===== config.mk =====
export PLATFORM = ihp-sg13g2
export DESIGN_NAME = fault_resp_monitor
export DESIGN_NICKNAME = d
export VERILOG_FILES = /design/src/rtl/fault_resp_pkg.sv /design/src/rtl/fault_resp_golden_buf.sv /design/src/rtl/fault_resp_monitor.sv
export SDC_FILE = /design/constraint.sdc
export NUM_CORES = 1
export LEC_CHECK = 0
export BUFFER_PORTS_ARGS = -buffer_cell sg13g2_buf_2
export CAP_MARGIN = 5
export CORE_MARGIN = 25
export CORE_UTILIZATION = 35
export DETAILED_ROUTE_END_ITERATION = 12
export GPL_TIMING_DRIVEN = 0
export PLACE_DENSITY = 0.57
export SLEW_MARGIN = 20
export SYNTH_ARGS = -nofsm -noshare
export SYNTH_HDL_FRONTEND = slang
export SYNTH_HIERARCHICAL = 1
export SYNTH_SLANG_ARGS = --single-unit

===== constraint.sdc =====
create_clock -name clk -period 2.1 [get_ports clk]
set_input_delay 0.315 -clock clk [delete_from_list [all_inputs] [get_ports clk]]
set_output_delay 0.315 -clock clk [all_outputs]
set_load 0.03 [all_outputs]

===== src/rtl/fault_resp_pkg.sv =====
// Shared types and helpers for the fault-response monitor.
// Latency: n/a (types, constants and a combinational MISR step function).
// Backpressure: n/a.
// Contents: FSM state enum, default MISR polynomial, misr_next().
package fault_resp_pkg;

  typedef enum logic [1:0] {
    ST_IDLE    = 2'd0,
    ST_GOLDEN  = 2'd1,
    ST_COMPARE = 2'd2,
    ST_REPORT  = 2'd3
  } state_t;

  localparam logic [15:0] DEFAULT_POLY = 16'h1021;

  // One MISR step for a register of width w (w <= 64). Operands are carried
  // in 64-bit containers so the helper is usable for any DATA_W; callers
  // truncate the result back to their own width.
  function automatic logic [63:0] misr_next(input logic [63:0] sig,
                                            input logic [63:0] data,
                                            input logic [63:0] poly,
                                            input int unsigned w);
    logic [63:0] mask;
    logic        msb;
    mask = (w >= 64) ? '1 : ((64'd1 << w) - 64'd1);
    msb  = |(sig & (64'd1 << (w - 1)));
    return (((sig << 1) ^ (msb ? poly : 64'd0) ^ data) & mask);
  endfunction

endpackage


===== src/rtl/fault_resp_golden_buf.sv =====
// Per-step golden sample store: written during the golden pass, compared during compare passes.
// Latency: write lands at the next clock edge; compare result is combinational.
// Backpressure: none; the caller only writes/compares on accepted samples.
// Ports: clk; wr_en/wr_addr/wr_data write port; cmp_addr/cmp_data in, cmp_mis out.
module fault_resp_golden_buf #(
  parameter int DATA_W = 16,
  parameter int STEPS  = 128
) (
  input  logic                     clk,
  input  logic                     wr_en,
  input  logic [$clog2(STEPS)-1:0] wr_addr,
  input  logic [DATA_W-1:0]        wr_data,
  input  logic [$clog2(STEPS)-1:0] cmp_addr,
  input  logic [DATA_W-1:0]        cmp_data,
  output logic                     cmp_mis
);

  // No reset: entries are only read after a complete golden pass rewrote them.
  logic [DATA_W-1:0] mem [STEPS];

  always_ff @(posedge clk) begin
    if (wr_en) begin
      mem[wr_addr] <= wr_data;
    end
  end

  assign cmp_mis = (mem[cmp_addr] != cmp_data);

endmodule


===== src/rtl/fault_resp_monitor.sv =====
// Compacts one stimulus pass of DUT output words into a MISR signature; golden pass records the
// reference, later passes emit one detected/undetected verdict per fault ID.
// Latency: result valid 1 cycle after the last sample; res_* held until res_valid & res_ready.
// Ports: clk/rst (sync, active-high); pass_start/pass_golden/pass_fid; sample_valid/sample_data;
//   busy; res_valid/res_ready and res_* result fields; err_proto sticky flag.
// Optional macro FAULT_RESP_FIRST_FAIL_EN: per-step golden buffer with first-mismatch report.
module fault_resp_monitor
  import fault_resp_pkg::*;
#(
  parameter int                DATA_W = 16,
  parameter int                STEPS  = 128,
  parameter int                FID_W  = 16,
  parameter logic [DATA_W-1:0] POLY   = DATA_W'(DEFAULT_POLY)
) (
  input  logic                     clk,
  input  logic                     rst,
  input  logic                     pass_start,
  input  logic                     pass_golden,
  input  logic [FID_W-1:0]         pass_fid,
  input  logic                     sample_valid,
  input  logic [DATA_W-1:0]        sample_data,
  output logic                     busy,
  output logic                     res_valid,
  input  logic                     res_ready,
  output logic [FID_W-1:0]         res_fid,
  output logic                     res_golden,
  output logic                     res_detected,
  output logic [DATA_W-1:0]        res_signature,
  output logic [$clog2(STEPS)-1:0] res_first_step,
  output logic                     res_step_hit,
  output logic                     err_proto
);

  localparam int STEP_W = $clog2(STEPS);

  state_t            state;
  logic [FID_W-1:0]  fid_q;
  logic              golden_q;
  logic [DATA_W-1:0] sig_q;
  logic [STEP_W-1:0] step_q;
  logic [DATA_W-1:0] golden_sig;
  logic              golden_ok;
  logic              detected_q;

  logic              accept;
  logic              last;
  logic              any_mis;
  logic [DATA_W-1:0] sig_next;

  assign accept   = sample_valid && (state == ST_GOLDEN || state == ST_COMPARE);
  assign last     = accept && (step_q == STEP_W'(STEPS - 1));
  assign sig_next = DATA_W'(misr_next(64'(sig_q), 64'(sample_data), 64'(POLY), DATA_W));

`ifdef FAULT_RESP_FIRST_FAIL_EN
  logic              cmp_mis;
  logic              step_mis;
  logic              mis_seen;
  logic [STEP_W-1:0] first_step_q;

  fault_resp_golden_buf #(
    .DATA_W (DATA_W),
    .STEPS  (STEPS)
  ) u_golden_buf (
    .clk      (clk),
    .wr_en    (accept && state == ST_GOLDEN),
    .wr_addr  (step_q),
    .wr_data  (sample_data),
    .cmp_addr (step_q),
    .cmp_data (sample_data),
    .cmp_mis  (cmp_mis)
  );

  // Without a completed golden pass the buffer holds nothing meaningful.
  assign step_mis = accept && state == ST_COMPARE && golden_ok && cmp_mis;
  // Include a mismatch on the final sample, which has not reached mis_seen yet.
  assign any_mis  = mis_seen || step_mis;

  always_ff @(posedge clk) begin
    if (rst) begin
      mis_seen     <= 1'b0;
      first_step_q <= '0;
    end else if (state == ST_IDLE && pass_start) begin
      mis_seen     <= 1'b0;
      first_step_q <= '0;
    end else if (step_mis && !mis_seen) begin
      mis_seen     <= 1'b1;
      first_step_q <= step_q;
    end
  end

  assign res_first_step = first_step_q;
  assign res_step_hit   = mis_seen;
`else
  assign any_mis        = 1'b0;
  assign res_first_step = '0;
  assign res_step_hit   = 1'b0;
`endif

  always_ff @(posedge clk) begin
    if (rst) begin
      state      <= ST_IDLE;
      fid_q      <= '0;
      golden_q   <= 1'b0;
      sig_q      <= '0;
      step_q     <= '0;
      golden_sig <= '0;
      golden_ok  <= 1'b0;
      detected_q <= 1'b0;
      err_proto  <= 1'b0;
    end else begin
      unique case (state)
        ST_IDLE: begin
          if (pass_start) begin
            fid_q      <= pass_fid;
            golden_q   <= pass_golden;
            sig_q      <= '0;
            step_q     <= '0;
            detected_q <= 1'b0;
            state      <= pass_golden ? ST_GOLDEN : ST_COMPARE;
            // A compare pass with no reference can never yield a real verdict.
            if (!pass_golden && !golden_ok) begin
              err_proto <= 1'b1;
            end
          end
        end
        ST_GOLDEN, ST_COMPARE: begin
          if (pass_start) begin
            err_proto <= 1'b1;
          end
          if (accept) begin
            sig_q  <= sig_next;
            step_q <= step_q + 1'b1;
          end
          if (last) begin
            state <= ST_REPORT;
            if (state == ST_GOLDEN) begin
              golden_sig <= sig_next;
              golden_ok  <= 1'b1;
            end else begin
              detected_q <= golden_ok && ((sig_next != golden_sig) || any_mis);
            end
          end
        end
        ST_REPORT: begin
          if (pass_start) begin
            err_proto <= 1'b1;
          end
          if (res_ready) begin
            state <= ST_IDLE;
          end
        end
        default: state <= ST_IDLE;
      endcase
    end
  end

  // fid_q, golden_q and sig_q only move while a pass runs, so they are stable in REPORT.
  assign busy          = (state != ST_IDLE);
  assign res_valid     = (state == ST_REPORT);
  assign res_fid       = fid_q;
  assign res_golden    = golden_q;
  assign res_signature = sig_q;
  assign res_detected  = detected_q;

endmodule

==> qor.csv, run 1 <==
metric,value,unit
topRoutingLayerUsed,Metal4,
finalHoldViolations,0,
drtIter0Drc,72,
clock_sinks,61,
tightest_slew,0.277,ns
setup_tns,0,ns
drive_gt1_frac,0.234,
drc,0,
ctsResizeCount,0,
port_buffers,73,
violations,fanout limit,
final_cell_mix,"81 x nand2_1, 76 x buf_2, 61 x dfrbpq_1, 61 x tiehi, 44 x a21oi_1",
layout_min_cycle_time,1.51,ns
wl_metal4,178,um
yosysWarnings,3,
maxSlewViolCount,0,
overflow,0,
status,finished with violations,
num_tap_cells,0,
cts_buffer_depth,2,
worstSetupEndpointType,flip-flop,
ios,83,
clock_tree.htree_level_count,4,
numCtsBuffers,17,
layout.nets,553,
syn_inst,339,
grt_pass1_vias,2760,
grt_antenna_before_repair,0,
path_max_fanout,8,
synth.largest_area_cell,dfrbpq_1,
rows,33,
arrival,1.71,ns
synthFlopType,dfrbpq_1,
track_usage,0.0544,
synth_seq_area_share,0.521,
hold_class,in2reg,
path_clk_slew,0.03,ns
mostFrequentLayoutCell,nand2_1,
syn_to_final_growth,29.3,%
drt-pass1-iter-count,4,
place.gp.congestion,0.502,
grt_pass1_wl,18.8,mm
powerDensity,383,nW/um2
fmax,0.663,GHz
ys_seq_elements,61,
cp_data_required_time,2.30,ns
die_area,31700,um2
post-route-worst-setup-slack,0.592,ns
finalSetupViolations,0,
fill_cells,976,
leakagePower,559,nW
cts_tree,done,
synth_top_cells_by_area,"dfrbpq_1 52%, nand2_1 10%, a21oi_1 7.0%",
via_per_inst,4.97,
dp_hpwl,10.1,mm
worstSetupStartpointType,flip-flop,
finalClockSkew,0.00255,ns
syn_area,5740,um2
wl_per_cell,23.8,um
fin_crit_sh,0.718,
worstSetupPathType,reg2reg,
ant_nets,0,
drv_fanout,1,
syn-mean-instance-area,16.9,um2
postCtsHoldBufs,0,
rsz0062_at_grt,no,
root_buffer,buf_4,
start_util,0.362,
cap_violations,0,
total_power,2.84,mW
cts_setup_buffers,0,
routed_wl,12.3,mm
coreArea,15900,um2
worstSkewPairLatency,0.33,ns
ys_types,30,
vias,2566,
wl_metal3,5.16,mm
diodes,0,
synth_top_area_frac,0.521,
slew_headroom,0.890,
die_w,178,um
die_y,178,um
wl_metal2,6.93,mm
ir_worst_vdd,5.00,mV
grt_max_degree,17,
post-place-ws,0.592,ns
==> registers in the layout, summed over array words and instances, names as in the netlist <==
| register | count |
|---|---|
| step_q | 7 |
| res_detected | 1 |
| res_fid | 16 |
| golden_sig | 16 |
| err_proto | 1 |
| state | 2 |
| golden_ok | 1 |
| res_signature | 16 |
| res_golden | 1 |
==> path summary, 6_finish.rpt <==
check	from	cells after the start	to	slack [ns]
worst max-delay path	step_q[0]$_SDFFE_PP0P_	8	golden_sig[8]$_SDFFE_PP0P_	0.59
worst min-delay path	rst	2	step_q[1]$_SDFFE_PP0P_	0.14
worst max register to register	step_q[0]$_SDFFE_PP0P_	8	golden_sig[8]$_SDFFE_PP0P_	0.59
worst min register to register	err_proto$_SDFFE_PP0P_	2	err_proto$_SDFFE_PP0P_	0.28
==> kinds of logic (layout without fill, tap and decap cells) <==
logic type      after synthesis  after routing  synth area share
flops                        61             61             0.521
compound gates               59             59             0.106
simple gates                141            141             0.203
buf+inv                      33            143            0.0572
other cells                   2             69           0.00253
xor+xnor                     41             41             0.104
mux                           2              2           0.00633
==> final cells by class <==
class | instances | area (um2) | area share
timing repair buffer | 90 | 786 | 0.106
multi-input combinational | 243 | 2410 | 0.324
clock inverter | 3 | 16.3 | 0.00220
inverter | 4 | 21.8 | 0.00294
sequential | 61 | 2990 | 0.403
buffer | 29 | 307 | 0.0413
tie | 69 | 501 | 0.0675
clock buffer | 17 | 392 | 0.0528
==> worst max-delay path, cell delays in order, from the launching register on <==
cell	delay (ns)
dfrbpq_1	0.21
nand3_1	0.24
nor3_2	0.21
and2_1	0.15
buf_8	0.09
buf_16	0.07
buf_1	0.24
nand2_2	0.10
a21oi_2	0.08
==> metal layers <==
metal / global-route usage / vias up
Metal5: 0 / -
Metal4: 0.00144 / 0
Metal3: 0.0839 / 23
Metal2: 0.139 / 1088
Metal1: - / 1455
==> report_power, final <==
group	internal [mW]	switching [mW]
clock network	0.577	0.324
logic	0.105	0.192
registers	1.63	0.0168
total	2.31	0.533
==> Yosys cell counts (2+ instances only) <==
cell and instances:
and2_1 4, dfrbpq_1 61, nor3_1 9, buf_4 4, nand2_2 11, a221oi_1 3, nand3_1 19, nor4_1 3
nand2_1 81, mux2_1 2, buf_1 19, a21oi_2 10, inv_1 4, xnor2_1 18, a21oi_1 44, nor2_1 6
xor2_1 23, nand4_1 2, nor2b_1 3, buf_2 3
==> stage by stage <==
stage	utilization	hold WS, ns	cell area (um2)	cells
after floorplan	-	0.282	6220	406
after global placement	0.434	0.276	6890	479
after detailed placement	0.442	0.279	7010	496
after CTS	0.467	0.131	7420	516
after global routing	0.467	0.116	7420	516
final	0.467	0.141	7420	516
No activity file was read; power rests on OpenSTA's default activity.
==> run 2: changes to the inputs <==
--- a/config.mk
+++ b/config.mk
@@ -11,7 +11,7 @@
 export CORE_UTILIZATION = 35
 export DETAILED_ROUTE_END_ITERATION = 12
 export GPL_TIMING_DRIVEN = 0
-export PLACE_DENSITY = 0.57
+export PLACE_DENSITY = 0.59
 export SLEW_MARGIN = 20
 export SYNTH_ARGS = -nofsm -noshare
 export SYNTH_HDL_FRONTEND = slang
==> constraint.sdc (replaced) <==
create_clock -name clk -period 1.35 [get_ports clk]
set_input_delay 0.2025 -clock clk [delete_from_list [all_inputs] [get_ports clk]]
set_output_delay 0.2025 -clock clk [all_outputs]
set_load 0.03 [all_outputs]
==> run 2 against run 1 <==
Net effect: clock power grew 56%; die area unchanged; critical endpoint is now res_signature[7]$_SDFFE_PP0P_; non-clock buffer count grew 8; maximum frequency increased by 20%; the flow still finishes with violations (fanout limit); worst hold slack worse by 0.10 ns; design area up 1.9%; global-route usage up 0.082 points; critical path depth grew 1.
==> qor.csv, run 2 (same netlist as run 1, synthesis figures left out) <==
metric,value,unit
seqPwrFrac,0.573,
hold_class,in2reg,
coreArea,15900,um2
fill_cells,967,
path_cells,buf_4 > buf_4 > mux2_1 > a22oi_1 > buf_4 > buf_2 > buf_4 > nand2_1 > a21oi_1,
hp-start,pass_fid[7],
reg2reg_depth,9,
r2r_slack,0.1,ns
violations,fanout limit,
r2r-start,state[1]$_SDFFE_PP0P_,
wl_metal3,5.24,mm
total_power,4.46,mW
cts_tree,done,
wl_metal2,7.18,mm
arrival,1.45,ns
cts_buffer_depth,2,
min_path_cells,3,
status,finished with violations,
slowest_stage,mux2_1,
num_tap_cells,0,
power.share.combinational,0.110,
overflow,0,
dp_hpwl,10.1,mm
worstSetupPathType,reg2reg,
layout.nets,561,
drt-pass1-iter-count,4,
worst_r2r_endpoint,res_signature[7]$_SDFFE_PP0P_,
worstSetupEndpointType,flip-flop,
die_area,31700,um2
die_y,178,um
multi_input_area,2420,um2
drv_fanout,1,
place.gp.congestion,0.501,
hold_ws,0.0379,ns
die_w,178,um
wl_per_cell,23.9,um
root_buffer,buf_4,
rows,33,
finalSetupViolations,0,
powerDensity,590,nW/um2
path_clk_slew,0.03,ns
grt_max_degree,17,
clock_tree.htree_level_count,4,
path_common_cell,buf_4,
drc,0,
intPower,3.61,mW
finalClockSkew,0.00526,ns
drtIter0Drc,89,
regArea,2990,um2
numCtsBuffers,17,
syn_to_final_growth,31.7,%
crit_buf_inv,5,
p_clk_frac,0.317,
vias,2624,
grt_antenna_before_repair,0,
worstSetupStartpointType,flip-flop,
port_buffers,73,
ios,83,
maxSlewViolCount,0,
grt_pass1_wl,18.9,mm
cap_violations,0,
start_util,0.362,
switching_power,0.847,mW
fin_crit_sh,0.928,
fin_util,0.476,
tightest_slew,0.232,ns
finalHoldViolations,0,
drive_gt1_frac,0.256,
cpPeakStageDelay,0.18,ns
cp_data_required_time,1.55,ns
ir_worst_vdd,8.44,mV
diodes,0,
swShare,0.190,
track_usage,0.0552,
path_max_fanout,8,
final_cell_mix,"81 x nand2_1, 81 x buf_2, 61 x dfrbpq_1, 61 x tiehi, 44 x a21oi_1",
via_per_inst,5.01,
hold_end,res_fid[7]$_SDFFE_PP0P_,
critPathTopFamily,buffers and inverters,
clock_sinks,61,
slew_headroom,0.907,
leakagePower,553,nW
layout_min_cycle_time,1.25,ns
worstSkewPairLatency,0.33,ns
grt_pass1_vias,2846,
fmax,0.798,GHz
wl_metal4,123,um
routed_wl,12.5,mm
rsz0062_at_grt,no,
ant_nets,0,
-- run 2: how the worst max path moves through the flow --
| stage | slack, ns | depth (start not counted) | from | endpoint |
|---|---|---|---|---|
| floorplan | 0.27 | 7 | step_q[0]$_SDFFE_PP0P_ | golden_sig[12]$_SDFFE_PP0P_ |
| global route | 0.004 | 8 | step_q[0]$_SDFFE_PP0P_ | golden_sig[13]$_SDFFE_PP0P_ |
| finish | 0.1 | 9 | state[1]$_SDFFE_PP0P_ | res_signature[7]$_SDFFE_PP0P_ |
| detailed placement | -0.14 | 8 | step_q[0]$_SDFFE_PP0P_ | golden_sig[13]$_SDFFE_PP0P_ |
| global placement | 0.11 | 6 | sample_data[9] | res_detected$_SDFFE_PP0P_ |
| CTS | 0.002 | 8 | state[0]$_SDFFE_PP0P_ | res_signature[13]$_SDFFE_PP0P_ |
-- run 2: worst register-to-register path, stage by stage (launching register included) --
cell      delay, ns
dfrbpq_1       0.17
buf_4          0.09
buf_4          0.11
mux2_1         0.18
a22oi_1        0.10
buf_4          0.13
buf_2          0.09
buf_4          0.12
nand2_1        0.06
a21oi_1        0.07
-- run 2: power groups by stage --
stage	sequential (mW)	clock (mW)	combinational (mW)
5_1_grt	2.56	1.54	0.543
2_1_floorplan	2.63	0	0.237
3_5_place_dp	2.58	0	0.466
3_3_place_gp	2.58	0	0.447
6_report	2.56	1.41	0.489
4_1_cts	2.56	1.45	0.474
-- run 2: metrics by stage --
stage | cell area (um2) | TNS, ns | cells | setup slack, ns
2_1_floorplan | 6220 | 0 | 406 | 0.273
3_3_place_gp | 6890 | 0 | 479 | 0.105
3_5_place_dp | 7010 | -2.91 | 496 | -0.144
4_1_cts | 7440 | 0 | 517 | 0.00209
5_1_grt | 7560 | 0 | 524 | 0.00410
6_report | 7560 | 0 | 524 | 0.0971
-- run 2: routing by layer --
layer | share of wire | up-vias | global-route usage
Metal2 | 0.57 | 1138 | 0.141
Metal5 | 0 | - | 0
Metal3 | 0.42 | 23 | 0.0858
Metal4 | 0.0098 | 0 | 0
Metal1 | - | 1463 | -
-- run 2: layout make-up --
cell class | instances | share of cell area
clock inverters | 3 | 0.00216
tie cells | 69 | 0.0663
clock buffers | 17 | 0.0519
repair buffers | 99 | 0.120
flip-flops and latches | 61 | 0.395
plain buffers | 28 | 0.0406
multi-input cells | 243 | 0.321
inverters | 4 | 0.00288
-- run 2: timing repair --
item / 4_1_cts / 5_1_grt
hold buffers: 0 / 1
endpoints found under the hold margin: 0 / 1
pin swaps: 1 / 5
setup endpoints to repair: 33 / 39
setup buffers: 1 / 7
resized for setup: 9 / 7
